File: src/rtl/shift_bar_display.sv
// Shift register fed on a periodic strobe, merged with a thermometer level bar onto one LED vector.
// Optional peak-hold marker on the bar: define SHIFT_BAR_DISPLAY_PEAK_HOLD_EN.
module shift_bar_display #(
  parameter int WIDTH         = 8,
  parameter int STROBE_PERIOD = 4200000,
  parameter int LEVEL_BITS    = 4,
  parameter int HOLD_STROBES  = 4
) (
  input  logic                  clock,
  input  logic                  reset,
  input  logic                  sample_in,
  input  logic                  dir,
  input  logic [LEVEL_BITS-1:0] level,
  input  logic                  level_valid,
  output logic                  strobe,
  output logic [WIDTH-1:0]      shift_out,
  output logic [WIDTH-1:0]      bar_out,
  output logic [WIDTH-1:0]      leds
);

  localparam int CNT_W = $clog2(STROBE_PERIOD);
  localparam int N_W   = $clog2(WIDTH + 1);
  localparam int CMP_W = (LEVEL_BITS > 32) ? LEVEL_BITS : 32;

  logic [CNT_W-1:0] cnt_q, cnt_d;
  logic             strobe_q, strobe_d;
  logic [WIDTH-1:0] shift_q, shift_d;
  logic [N_W-1:0]   n_q, n_d;
  logic [N_W-1:0]   n_in;
  logic [CMP_W-1:0] level_ext;

  always_comb begin
    cnt_d    = cnt_q + 1'b1;
    strobe_d = 1'b0;
    if (cnt_q == CNT_W'(STROBE_PERIOD - 1)) begin
      cnt_d    = '0;
      strobe_d = 1'b1;
    end

    shift_d = shift_q;
    if (strobe_q) begin
      if (dir) shift_d = {shift_q[WIDTH-2:0], sample_in};
      else     shift_d = {sample_in, shift_q[WIDTH-1:1]};
    end

    // Saturate in a width wide enough for both operands so large levels never wrap.
    level_ext = CMP_W'(level);
    if (level_ext >= CMP_W'(WIDTH)) n_in = N_W'(WIDTH);
    else                            n_in = N_W'(level_ext);

    n_d = n_q;
    if (level_valid) n_d = n_in;
  end

  always_ff @(posedge clock) begin
    if (reset) begin
      cnt_q    <= '0;
      strobe_q <= 1'b0;
      shift_q  <= '0;
      n_q      <= '0;
    end else begin
      cnt_q    <= cnt_d;
      strobe_q <= strobe_d;
      shift_q  <= shift_d;
      n_q      <= n_d;
    end
  end

`ifdef SHIFT_BAR_DISPLAY_PEAK_HOLD_EN
  localparam int H_W = (HOLD_STROBES < 1) ? 1 : $clog2(HOLD_STROBES + 1);

  logic [N_W-1:0] p_q, p_d;
  logic [H_W-1:0] hold_q, hold_d;

  // A raising capture takes priority over strobe-driven hold/decay.
  always_comb begin
    p_d    = p_q;
    hold_d = hold_q;
    if (level_valid && (n_in > p_q)) begin
      p_d    = n_in;
      hold_d = H_W'(HOLD_STROBES);
    end else if (strobe_q) begin
      if (hold_q != '0)   hold_d = hold_q - 1'b1;
      else if (p_q > n_q) p_d    = p_q - 1'b1;
    end
  end

  always_ff @(posedge clock) begin
    if (reset) begin
      p_q    <= '0;
      hold_q <= '0;
    end else begin
      p_q    <= p_d;
      hold_q <= hold_d;
    end
  end
`endif

  always_comb begin
    bar_out = '0;
    for (int i = 0; i < WIDTH; i++) begin
      bar_out[i] = (i + int'(n_q)) >= WIDTH;
`ifdef SHIFT_BAR_DISPLAY_PEAK_HOLD_EN
      if ((i + int'(p_q)) == WIDTH) bar_out[i] = 1'b1;
`endif
    end
  end

  assign strobe    = strobe_q;
  assign shift_out = shift_q;
  assign leds      = shift_q | bar_out;

endmodule
File: config.mk
export PLATFORM = ihp-sg13g2
export DESIGN_NAME = shift_bar_display
export DESIGN_NICKNAME = d
export VERILOG_FILES = /design/src/rtl/shift_bar_display.sv
export SDC_FILE = /design/constraint.sdc
export NUM_CORES = 1
export LEC_CHECK = 0
export ABC_AREA = 1
export BUFFER_PORTS_ARGS = -buffer_cell sg13g2_buf_2
export CELL_PAD_IN_SITES_DETAIL_PLACEMENT = 1
export CELL_PAD_IN_SITES_GLOBAL_PLACEMENT = 1
export CORE_MARGIN = 20
export CORE_UTILIZATION = 43
export DETAILED_ROUTE_END_ITERATION = 16
export PLACE_DENSITY_LB_ADDON = 0.1
export REMOVE_ABC_BUFFERS = 1
export SYNTH_ARGS = -nofsm -noshare
export SYNTH_HDL_FRONTEND = slang
export SYNTH_SLANG_ARGS = --single-unit
export TNS_END_PERCENT = 5
File: constraint.sdc
create_clock -name clock -period 1.9 [get_ports clock]
set_input_delay 0.57 -clock clock [delete_from_list [all_inputs] [get_ports clock]]
set_output_delay 0.57 -clock clock [all_outputs]
set_load 0.05 [all_outputs]
File: ihp-sg13g2_excerpts/config.mk
# From ihp-sg13g2/config.mk (excerpt)
# A value set with ?= is a default, which the design's own settings replace.
export DONT_USE_CELLS += \
sg13g2_lgcp_1 \
sg13g2_sighold \
sg13g2_slgcp_1 \
sg13g2_dfrbp_2
export CORE_MARGIN ?= 17.5
export PLACE_DENSITY ?= 0.65
export MIN_ROUTING_LAYER    ?= Metal2
export MAX_ROUTING_LAYER    ?= Metal5
File: ihp-sg13g2_excerpts/tech.lef
# From ihp-sg13g2/lef/sg13g2_tech.lef (excerpt)
LAYER Metal2
  TYPE ROUTING ;
  DIRECTION VERTICAL ;
  PITCH 0.48 ;
  WIDTH 0.20 ;
END Metal2
LAYER Metal3
  TYPE ROUTING ;
  DIRECTION HORIZONTAL ;
  PITCH 0.42 ;
  WIDTH 0.20 ;
END Metal3
LAYER Metal4
  TYPE ROUTING ;
  DIRECTION VERTICAL ;
  PITCH 0.48 ;
  WIDTH 0.20 ;
END Metal4
LAYER Metal5
  TYPE ROUTING ;
  DIRECTION HORIZONTAL ;
  PITCH 0.42 ;
  WIDTH 0.20 ;
END Metal5
# From ihp-sg13g2/lef/sg13g2_stdcell.lef (excerpt)
SITE CoreSite
  CLASS CORE ;
  SIZE 0.48 BY 3.78 ;
END CoreSite
File: ihp-sg13g2_excerpts/setRC.tcl
# From ihp-sg13g2/setRC.tcl (excerpt)
# Resistance in kohm and capacitance in pF, per um of wire. Final timing uses extracted values instead.
set_layer_rc -layer Metal2 -resistance 2.53519E-03 -capacitance 1.69121E-04
set_layer_rc -layer Metal3 -resistance 1.54329E-03 -capacitance 1.82832E-04
set_layer_rc -layer Metal4 -resistance 6.31424E-04 -capacitance 1.66454E-04
set_layer_rc -layer Metal5 -resistance 6.84051E-04 -capacitance 8.57431E-05
set_wire_rc -signal -resistance 2.07259E-03 -capacitance 1.73072E-04
set_wire_rc -clock -resistance 2.48603E-03 -capacitance 1.44812E-04
File: ihp-sg13g2_excerpts/cells.lib
/* An excerpt, not the whole library; the values are those that the flow read. Cells: for some kinds
   of gate, the type with the most total area after synthesis. It also covers part of the worst
   setup path after synthesis. Delay tables are given for some arcs of that path. The other tables
   are samples, cut to their first index points. Other cells, attributes and tables are omitted. */
/* ihp-sg13g2/lib/sg13g2_stdcell_typ_1p20V_25C.lib */
library (sg13g2_stdcell_typ_1p20V_25C) {
  delay_model : table_lookup;
  capacitive_load_unit (1,pf);
  leakage_power_unit : "1pW";
  time_unit : "1ns";
  voltage_unit : "1V";
  input_threshold_pct_fall : 50;
  input_threshold_pct_rise : 50;
  nom_temperature : 25;
  nom_voltage : 1.2;
  output_threshold_pct_fall : 50;
  output_threshold_pct_rise : 50;
  slew_lower_threshold_pct_fall : 20;
  slew_lower_threshold_pct_rise : 20;
  slew_upper_threshold_pct_fall : 80;
  slew_upper_threshold_pct_rise : 80;
  operating_conditions (sg13g2_stdcell_typ_1p20V_25C) {
    process : 1;
    temperature : 25;
    voltage : 1.2;
  }
  power_lut_template (POWER_7x7ds1) {
    variable_1 : input_transition_time;
    variable_2 : total_output_net_capacitance;
  }
  lu_table_template (TIMING_DELAY_7x7ds1) {
    variable_1 : input_net_transition;
    variable_2 : total_output_net_capacitance;
  }
  power_lut_template (passive_POWER_7x1ds1) {
    variable_1 : input_transition_time;
  }
  cell (sg13g2_dfrbpq_1) {
    area : 48.9888;
    cell_leakage_power : 510.516;
    pin (Q) {
      direction : "output";
      function : "IQ";
    }
    pin (CLK) {
      direction : "input";
      capacitance : 0.00276968;
      internal_power () {
        rise_power (passive_POWER_7x1ds1) {
          index_1 ("0.0186, 0.0966, 0.174");
          values ( \
            "0.0110468, 0.0106605, 0.0106869" \
          );
        }
      }
    }
    pin (D) {
      direction : "input";
      capacitance : 0.00141962;
    }
    pin (RESET_B) {
      direction : "input";
      capacitance : 0.00508666;
    }
    ff (IQ,IQN) {
      clear : "RESET_B'";
      clocked_on : "CLK";
      next_state : "D";
    }
  }
  cell (sg13g2_inv_1) {
    area : 5.4432;
    cell_leakage_power : 63.0032;
    pin (Y) {
      direction : "output";
      function : "!(A)";
      timing () {
        related_pin : "A";
        timing_sense : negative_unate;
        timing_type : combinational;
        cell_fall (TIMING_DELAY_7x7ds1) {
          index_1 ("0.0186, 0.0966, 0.174, 0.3294, 0.6408, 1.263, 2.5074");
          index_2 ("0.001, 0.0234, 0.039, 0.0648, 0.108, 0.18, 0.3");
          values ( \
            "0.0198838, 0.0721482, 0.106608, 0.163526, 0.258838, 0.417664, 0.68239", \
            "0.0396842, 0.11785, 0.155482, 0.21366, 0.309006, 0.467732, 0.732414", \
            "0.0504068, 0.151895, 0.196172, 0.259858, 0.357974, 0.517016, 0.781368", \
            "0.0639681, 0.20284, 0.259958, 0.33725, 0.447722, 0.613551, 0.87889", \
            "0.0825663, 0.278092, 0.355484, 0.457674, 0.59548, 0.788178, 1.07181", \
            "0.10692, 0.382434, 0.493138, 0.633677, 0.820791, 1.06594, 1.40599", \
            "0.138582, 0.518518, 0.678865, 0.883179, 1.1421, 1.4823, 1.92415" \
          );
        }
      }
    }
    pin (A) {
      direction : "input";
      capacitance : 0.00286745;
    }
  }
  cell (sg13g2_nand2_1) {
    area : 7.2576;
    cell_leakage_power : 81.2456;
    pin (Y) {
      direction : "output";
      function : "!(A*B)";
    }
    pin (A) {
      direction : "input";
      capacitance : 0.00288593;
    }
    pin (B) {
      direction : "input";
      capacitance : 0.00297812;
    }
  }
  cell (sg13g2_nor2_1) {
    area : 7.2576;
    cell_leakage_power : 82.9235;
    pin (Y) {
      direction : "output";
      function : "!(A+B)";
      timing () {
        related_pin : "A";
        timing_sense : negative_unate;
        timing_type : combinational;
        cell_rise (TIMING_DELAY_7x7ds1) {
          index_1 ("0.0186, 0.0966, 0.174, 0.3294, 0.6408, 1.263, 2.5074");
          index_2 ("0.001, 0.0234, 0.039, 0.0648, 0.108, 0.18, 0.3");
          values ( \
            "0.0419479, 0.172917, 0.262696, 0.410879, 0.65908, 1.07259, 1.76256", \
            "0.0656106, 0.20404, 0.294121, 0.442904, 0.691418, 1.10509, 1.79543", \
            "0.078468, 0.231196, 0.322426, 0.471306, 0.720053, 1.13415, 1.82326", \
            "0.0942048, 0.278964, 0.376611, 0.528871, 0.778382, 1.19248, 1.88214", \
            "0.113173, 0.354733, 0.468592, 0.635964, 0.89528, 1.31255, 2.0027", \
            "0.138483, 0.462657, 0.607311, 0.806095, 1.09842, 1.54006, 2.23976", \
            "0.171975, 0.607649, 0.801928, 1.06065, 1.41535, 1.92632, 2.68189" \
          );
        }
      }
      internal_power () {
        related_pin : "B";
        rise_power (POWER_7x7ds1) {
          index_1 ("0.0186, 0.0966, 0.174");
          index_2 ("0.001, 0.0234, 0.039");
          values ( \
            "0.00214703, 0.00254861, 0.00255102", \
            "0.00206685, 0.00230515, 0.00233929", \
            "0.00221496, 0.00228389, 0.00230219" \
          );
        }
      }
    }
    pin (A) {
      direction : "input";
      capacitance : 0.00304068;
    }
    pin (B) {
      direction : "input";
      capacitance : 0.00291906;
    }
  }
}
**After elaboration in Yosys (flattened, before gate mapping)**

Cells that the tools add are included.

- Bits in registers: 36
- Latch bits: 0
- RAM bits: 0
- Memory bits (read-only): 0
- Input bits: 9
- Output and inout bits: 25
- Memories: 0

- Add/sub/neg operators: 8
- $mul: 0
- Divide/modulo/power cells: 0
- Order comparisons: 9
- Eq/ne operators: 1
- Shift operators: 0
- Mux-type cells: 3
- Bitwise operators: 1
- Reductions and logical operators: 1

Operators with widths:

| kind | number |
|---|---|
| $ge 5x4->1 const B | 7 |
| $add 23x1->23 const B | 1 |
| $eq 23x23->1 const B | 1 |
| $add 3x4->5 const A | 4 |
| $add 2x4->5 const A | 2 |
| $ge 4x4->1 const B | 2 |
| $mux 8 | 1 |
| $or 8x8->8 | 1 |
| $add 1x4->5 const A | 1 |
| $mux 4 | 1 |
| $reduce_or 2->1 | 1 |
| $mux 1 | 1 |

**Depth between registers and ports, before layout**

- Word-level depth: 3
- Depth in mapped cells: 11
- Depth with buffers taken out: 11

**Worst setup path before layout**

Ideal clock, no wire load.

- Path kind: register -> output
- From: reg n_q[3]
- To: out leds[1]
- Data arrival time: 1.266 ns
- Required time: 1.330 ns
- Setup slack: 0.064 ns
- Stages on the path, launching flop included: 5
- Buffers on the path: 0
- Path through: dfrbpq_1 -> nor2_1 -> nor2_1 -> inv_1 -> o21ai_1

- Cells in the longest elaborated chain, start to end: 3

Ends and longest elaborated chain:

| what | line | text |
|---|---|---|
| start: declaration | 28 | `logic [N_W-1:0] n_q, n_d;` |
| start signal: assignment | 65 | `n_q <= n_d;` |
| $add 1x4->5 | 102 | `bar_out[i] = (i + int'(n_q)) >= WIDTH;` |
| $ge 5x4->1 | 102 |  |
| $or 8x8->8 | 111 | `assign leds = shift_q \| bar_out;` |
| end: declaration | 18 | `output logic [WIDTH-1:0] leds` |

Every way passes these cells.

**Final worst setup path**

- From: reg cnt_q[1]
- To: reg cnt_q[21]

- Cells in the longest elaborated chain, start to end: 2
- Elaborated cells between the ends (all ways): 3
- Those cells by class: 1 x add/sub; 1 x eq/ne; 1 x reduce/logical

Ends and longest elaborated chain:

| what | line | text |
|---|---|---|
| start: declaration | 25 | `logic [CNT_W-1:0] cnt_q, cnt_d;` |
| start signal: assignment | 62 | `cnt_q <= cnt_d;` |
| parallel branches: the longest is 2 deep, another holds $add 23x1->23 | n/a |  |

Several ways; the timed one is not identified.
A chain may end at the register's enable or synchronous reset.

**Cells and area after synthesis, for the excerpt's cell types**

Instances and area:

| cell | number | area of all instances (um^2) |
|---|---|---|
| dfrbpq_1 | 36 | 1,763.6 |
| nor2_1 | 40 | 290.3 |
| inv_1 | 35 | 190.5 |
| nand2_1 | 21 | 152.4 |
| other types (16) | 77 | 783.7 |
| total | 209 | 3,180.5 |

**Cell delays on the worst setup path before layout**

Ideal clock, no wire load.

- Path kind: register -> output
- Clock arrival at the launching flip-flop: 0.0000 ns

Arcs:

| cell | pins | edges | slew at the input (ns) | fanout | output load (pF) | cell delay (ns) | arrival at the output (ns) |
|---|---|---|---|---|---|---|---|
| dfrbpq_1 | CLK to Q | rise to rise | 0.0000 | 7 | 0.0196 | 0.2014 | 0.2014 |
| nor2_1 | A to Y | rise to fall | 0.0885 | 9 | 0.0264 | 0.1256 | 0.3270 |
| nor2_1 | A to Y | fall to rise | 0.1002 | 2 | 0.0529 | 0.3757 | 0.7027 |
| inv_1 | A to Y | rise to fall | 0.4444 | 3 | 0.0088 | 0.1268 | 0.8295 |
| o21ai_1 | A2 to Y | fall to rise | 0.0999 | 1 | 0.0500 | 0.4369 | 1.2664 |

- Data arrival time: 1.2664 ns
- Required time: 1.3300 ns
- Setup slack: 0.0636 ns

==> reports/metrics.yaml <==
outcome: "finished, final reports clean"
die_width_um: 126
area_growth_pct: 26.5
cts_root_buffer: "buf_4"
clockBufferDepth: 2
hp-class: "reg -> reg"
fillers: 536
skew_ns: 0.00341
ctsHoldBuffers: 0
crit_fanout: 4
setup_viol: 0
gr-total-overflow: 0
cts_buffers: 9
layout-drive-gt1-share_pct: 16.9
tightest_slew_ns: 0.223
grt_pass1_vias: 1588
grt_max_degree: 9
rows: 22
post_drt_wl_per_cell_um: 20.1
clk_latency_ns: 0.23
synth_seq_cells: 36
leakage_nw: 171
fin_nets: 315
post-route-util_pct: 56.6
yosys_warnings: 1
initial_utilization_pct: 44.8
synthTopCellsByArea: "dfrbpq_1, nor2_1, nor3_1"
ios: 34
path_clk_slew_ns: 0.04
drtPass1Iterations: 4
synthCells: 209
synth_top_cell_by_area: "dfrbpq_1"
end_kind: "flip-flop"
setup_ws_ns: 0.119
port_buffers: 33
cts_tree: "done"
seq_area_frac_synth_pct: 55.4
critPathArrivalTime_ns: 1.90
synth_top_area_share_pct: 55.4
dp_slack_ns: 0.0407
period_share_pct: 93.8
drt_iter0_drc: 54
seqCellArea_um2: 1770
cts_max_level: 3
irDropWorstVdd_mv: 3.41
final_antenna_net_count: 0
coreArea_um2: 7110
avgSynthCellArea_um2: 15.2
max_freq_ghz: 0.561
multiInputGateArea_um2: 1180
die_h_um: 126
slew_headroom_pct: 91.1
vias: 1582
crit_required_ns: 2.02
wl_mm: 6.19
drc: 0
hold_viol: 0
cap_violations: 0
netlist_area_um2: 3180
pwr_density_cell_nw_per_um2: 374
start_kind: "flip-flop"
die-area_um2: 15900
gp_congestion: 0.510
grt_pass1_wl_mm: 9.68
diodes: 0
fin_crit_ns: 1.78
cts_sinks: 36
vias_per_cell: 5.14
antenna_found_initial: 0
dp_hpwl_mm: 4.80
drv_fanout: 0
synth_cell_types: 20
drv_slew: 0
path_class: "reg -> reg"
taps: 0
grt_usage_pct: 5.52
cells by family after synthesis:
kind of cell	Yosys count	synth area share, %
compound gates	22	7.81
buf+inv	41	7.36
flops	36	55.4
other cells	1	0.228
simple gates	109	29.2
repair_timing:
| item | in CTS | in global routing |
|---|---|---|
| resized for setup | 0 | 3 |
| setup endpoints to repair | 0 | 5 |
| setup buffers | 0 | 13 |
cell usage after synthesis:
| cell | number |
|---|---|
| and2_1 | 1 |
| inv_1 | 35 |
| nand2_1 | 21 |
| nor2b_2 | 1 |
| nor2b_1 | 2 |
| nand2_2 | 1 |
| a21oi_1 | 8 |
| nor2_1 | 40 |
| dfrbpq_1 | 36 |
| a221oi_1 | 8 |
| nor3_1 | 24 |
| nand3_1 | 4 |
| o21ai_1 | 3 |
| nand4_1 | 5 |
| nand2b_1 | 3 |
| nor4_1 | 3 |
| buf_1 | 6 |
| nor3_2 | 4 |
| tiehi | 1 |
| a22oi_1 | 3 |
cell usage in the layout (no fill, tap or decap), types with 4 or more instances in the layout:
master / synthesis / layout
buf_1: 6 / 23
nand3_1: 4 / 4
inv_1: 35 / 38
nor2_1: 40 / 40
a221oi_1: 8 / 8
a21oi_1: 8 / 8
nand2_1: 21 / 21
buf_2: 0 / 34
dfrbpq_1: 36 / 34
buf_4: 0 / 9
nor3_1: 24 / 24
nand4_1: 5 / 5
tiehi: 1 / 36
nor3_2: 4 / 4
metal layers:
metal	global-route usage (%)	wire (µm)
Metal2	15.0	3620
Metal3	8.00	2520
Metal4	0	47
Metal5	0	0
worst max-delay path, stage by stage (launching register included):
cell and delay, ns:
dfrbpq_2 0.19, nand2_2 0.06, nor3_2 0.12, nand4_1 0.18, nor3_2 0.13, nand4_1 0.16
nor3_2 0.13, nand4_1 0.14, buf_2 0.12, nor3_2 0.13, nand3_1 0.13, buf_1 0.09
nor2b_1 0.07
final timing paths:
| path | to | slack [ns] | depth (start not counted) | from |
|---|---|---|---|---|
| worst max register to register | cnt_q[21] | 0.12 | 12 | cnt_q[1] |
| worst min register to register | cnt_q[0] | 0.27 | 1 | cnt_q[0] |
| worst max-delay path | cnt_q[21] | 0.12 | 12 | cnt_q[1] |
| worst min-delay path | cnt_q[0] | 0.27 | 1 | cnt_q[0] |
flip-flops by register name, indices dropped and copies added, names as in the netlist:
name / cells
n_q: 4
shift_out: 8
cnt_q: 23
strobe: 1
report_power, final:
group	internal, W	switching (W)
Sequential	0.00103	0.00000473
Combinational	0.0000290	0.0000832
Clock	0.000180	0.000175
Total	0.00124	0.000263
through the flow:
| step | power [W] | TNS, ns | hold slack (ns) | cells | area, µm² |
|---|---|---|---|---|---|
| after global placement | 0.00116 | 0 | 0.268 | 282 | 3770 |
| after floorplan | 0.00112 | -0.253 | 0.258 | 238 | 3390 |
| after global routing | 0.00156 | -0.145 | 0.286 | 308 | 4020 |
| after detailed placement | 0.00116 | 0 | 0.275 | 282 | 3770 |
| final | 0.00150 | 0 | 0.270 | 308 | 4020 |
| after CTS | 0.00152 | 0 | 0.287 | 295 | 3920 |
cell type report:
class / count / area share (%)
multi-input combinational: 131 / 29.2
clock inverter: 4 / 0.541
timing repair buffer: 57 / 11.8
inverter: 35 / 4.78
sequential: 36 / 43.9
tie: 36 / 6.49
clock buffer: 9 / 3.25
No activity file was read; power rests on OpenSTA's default activity.
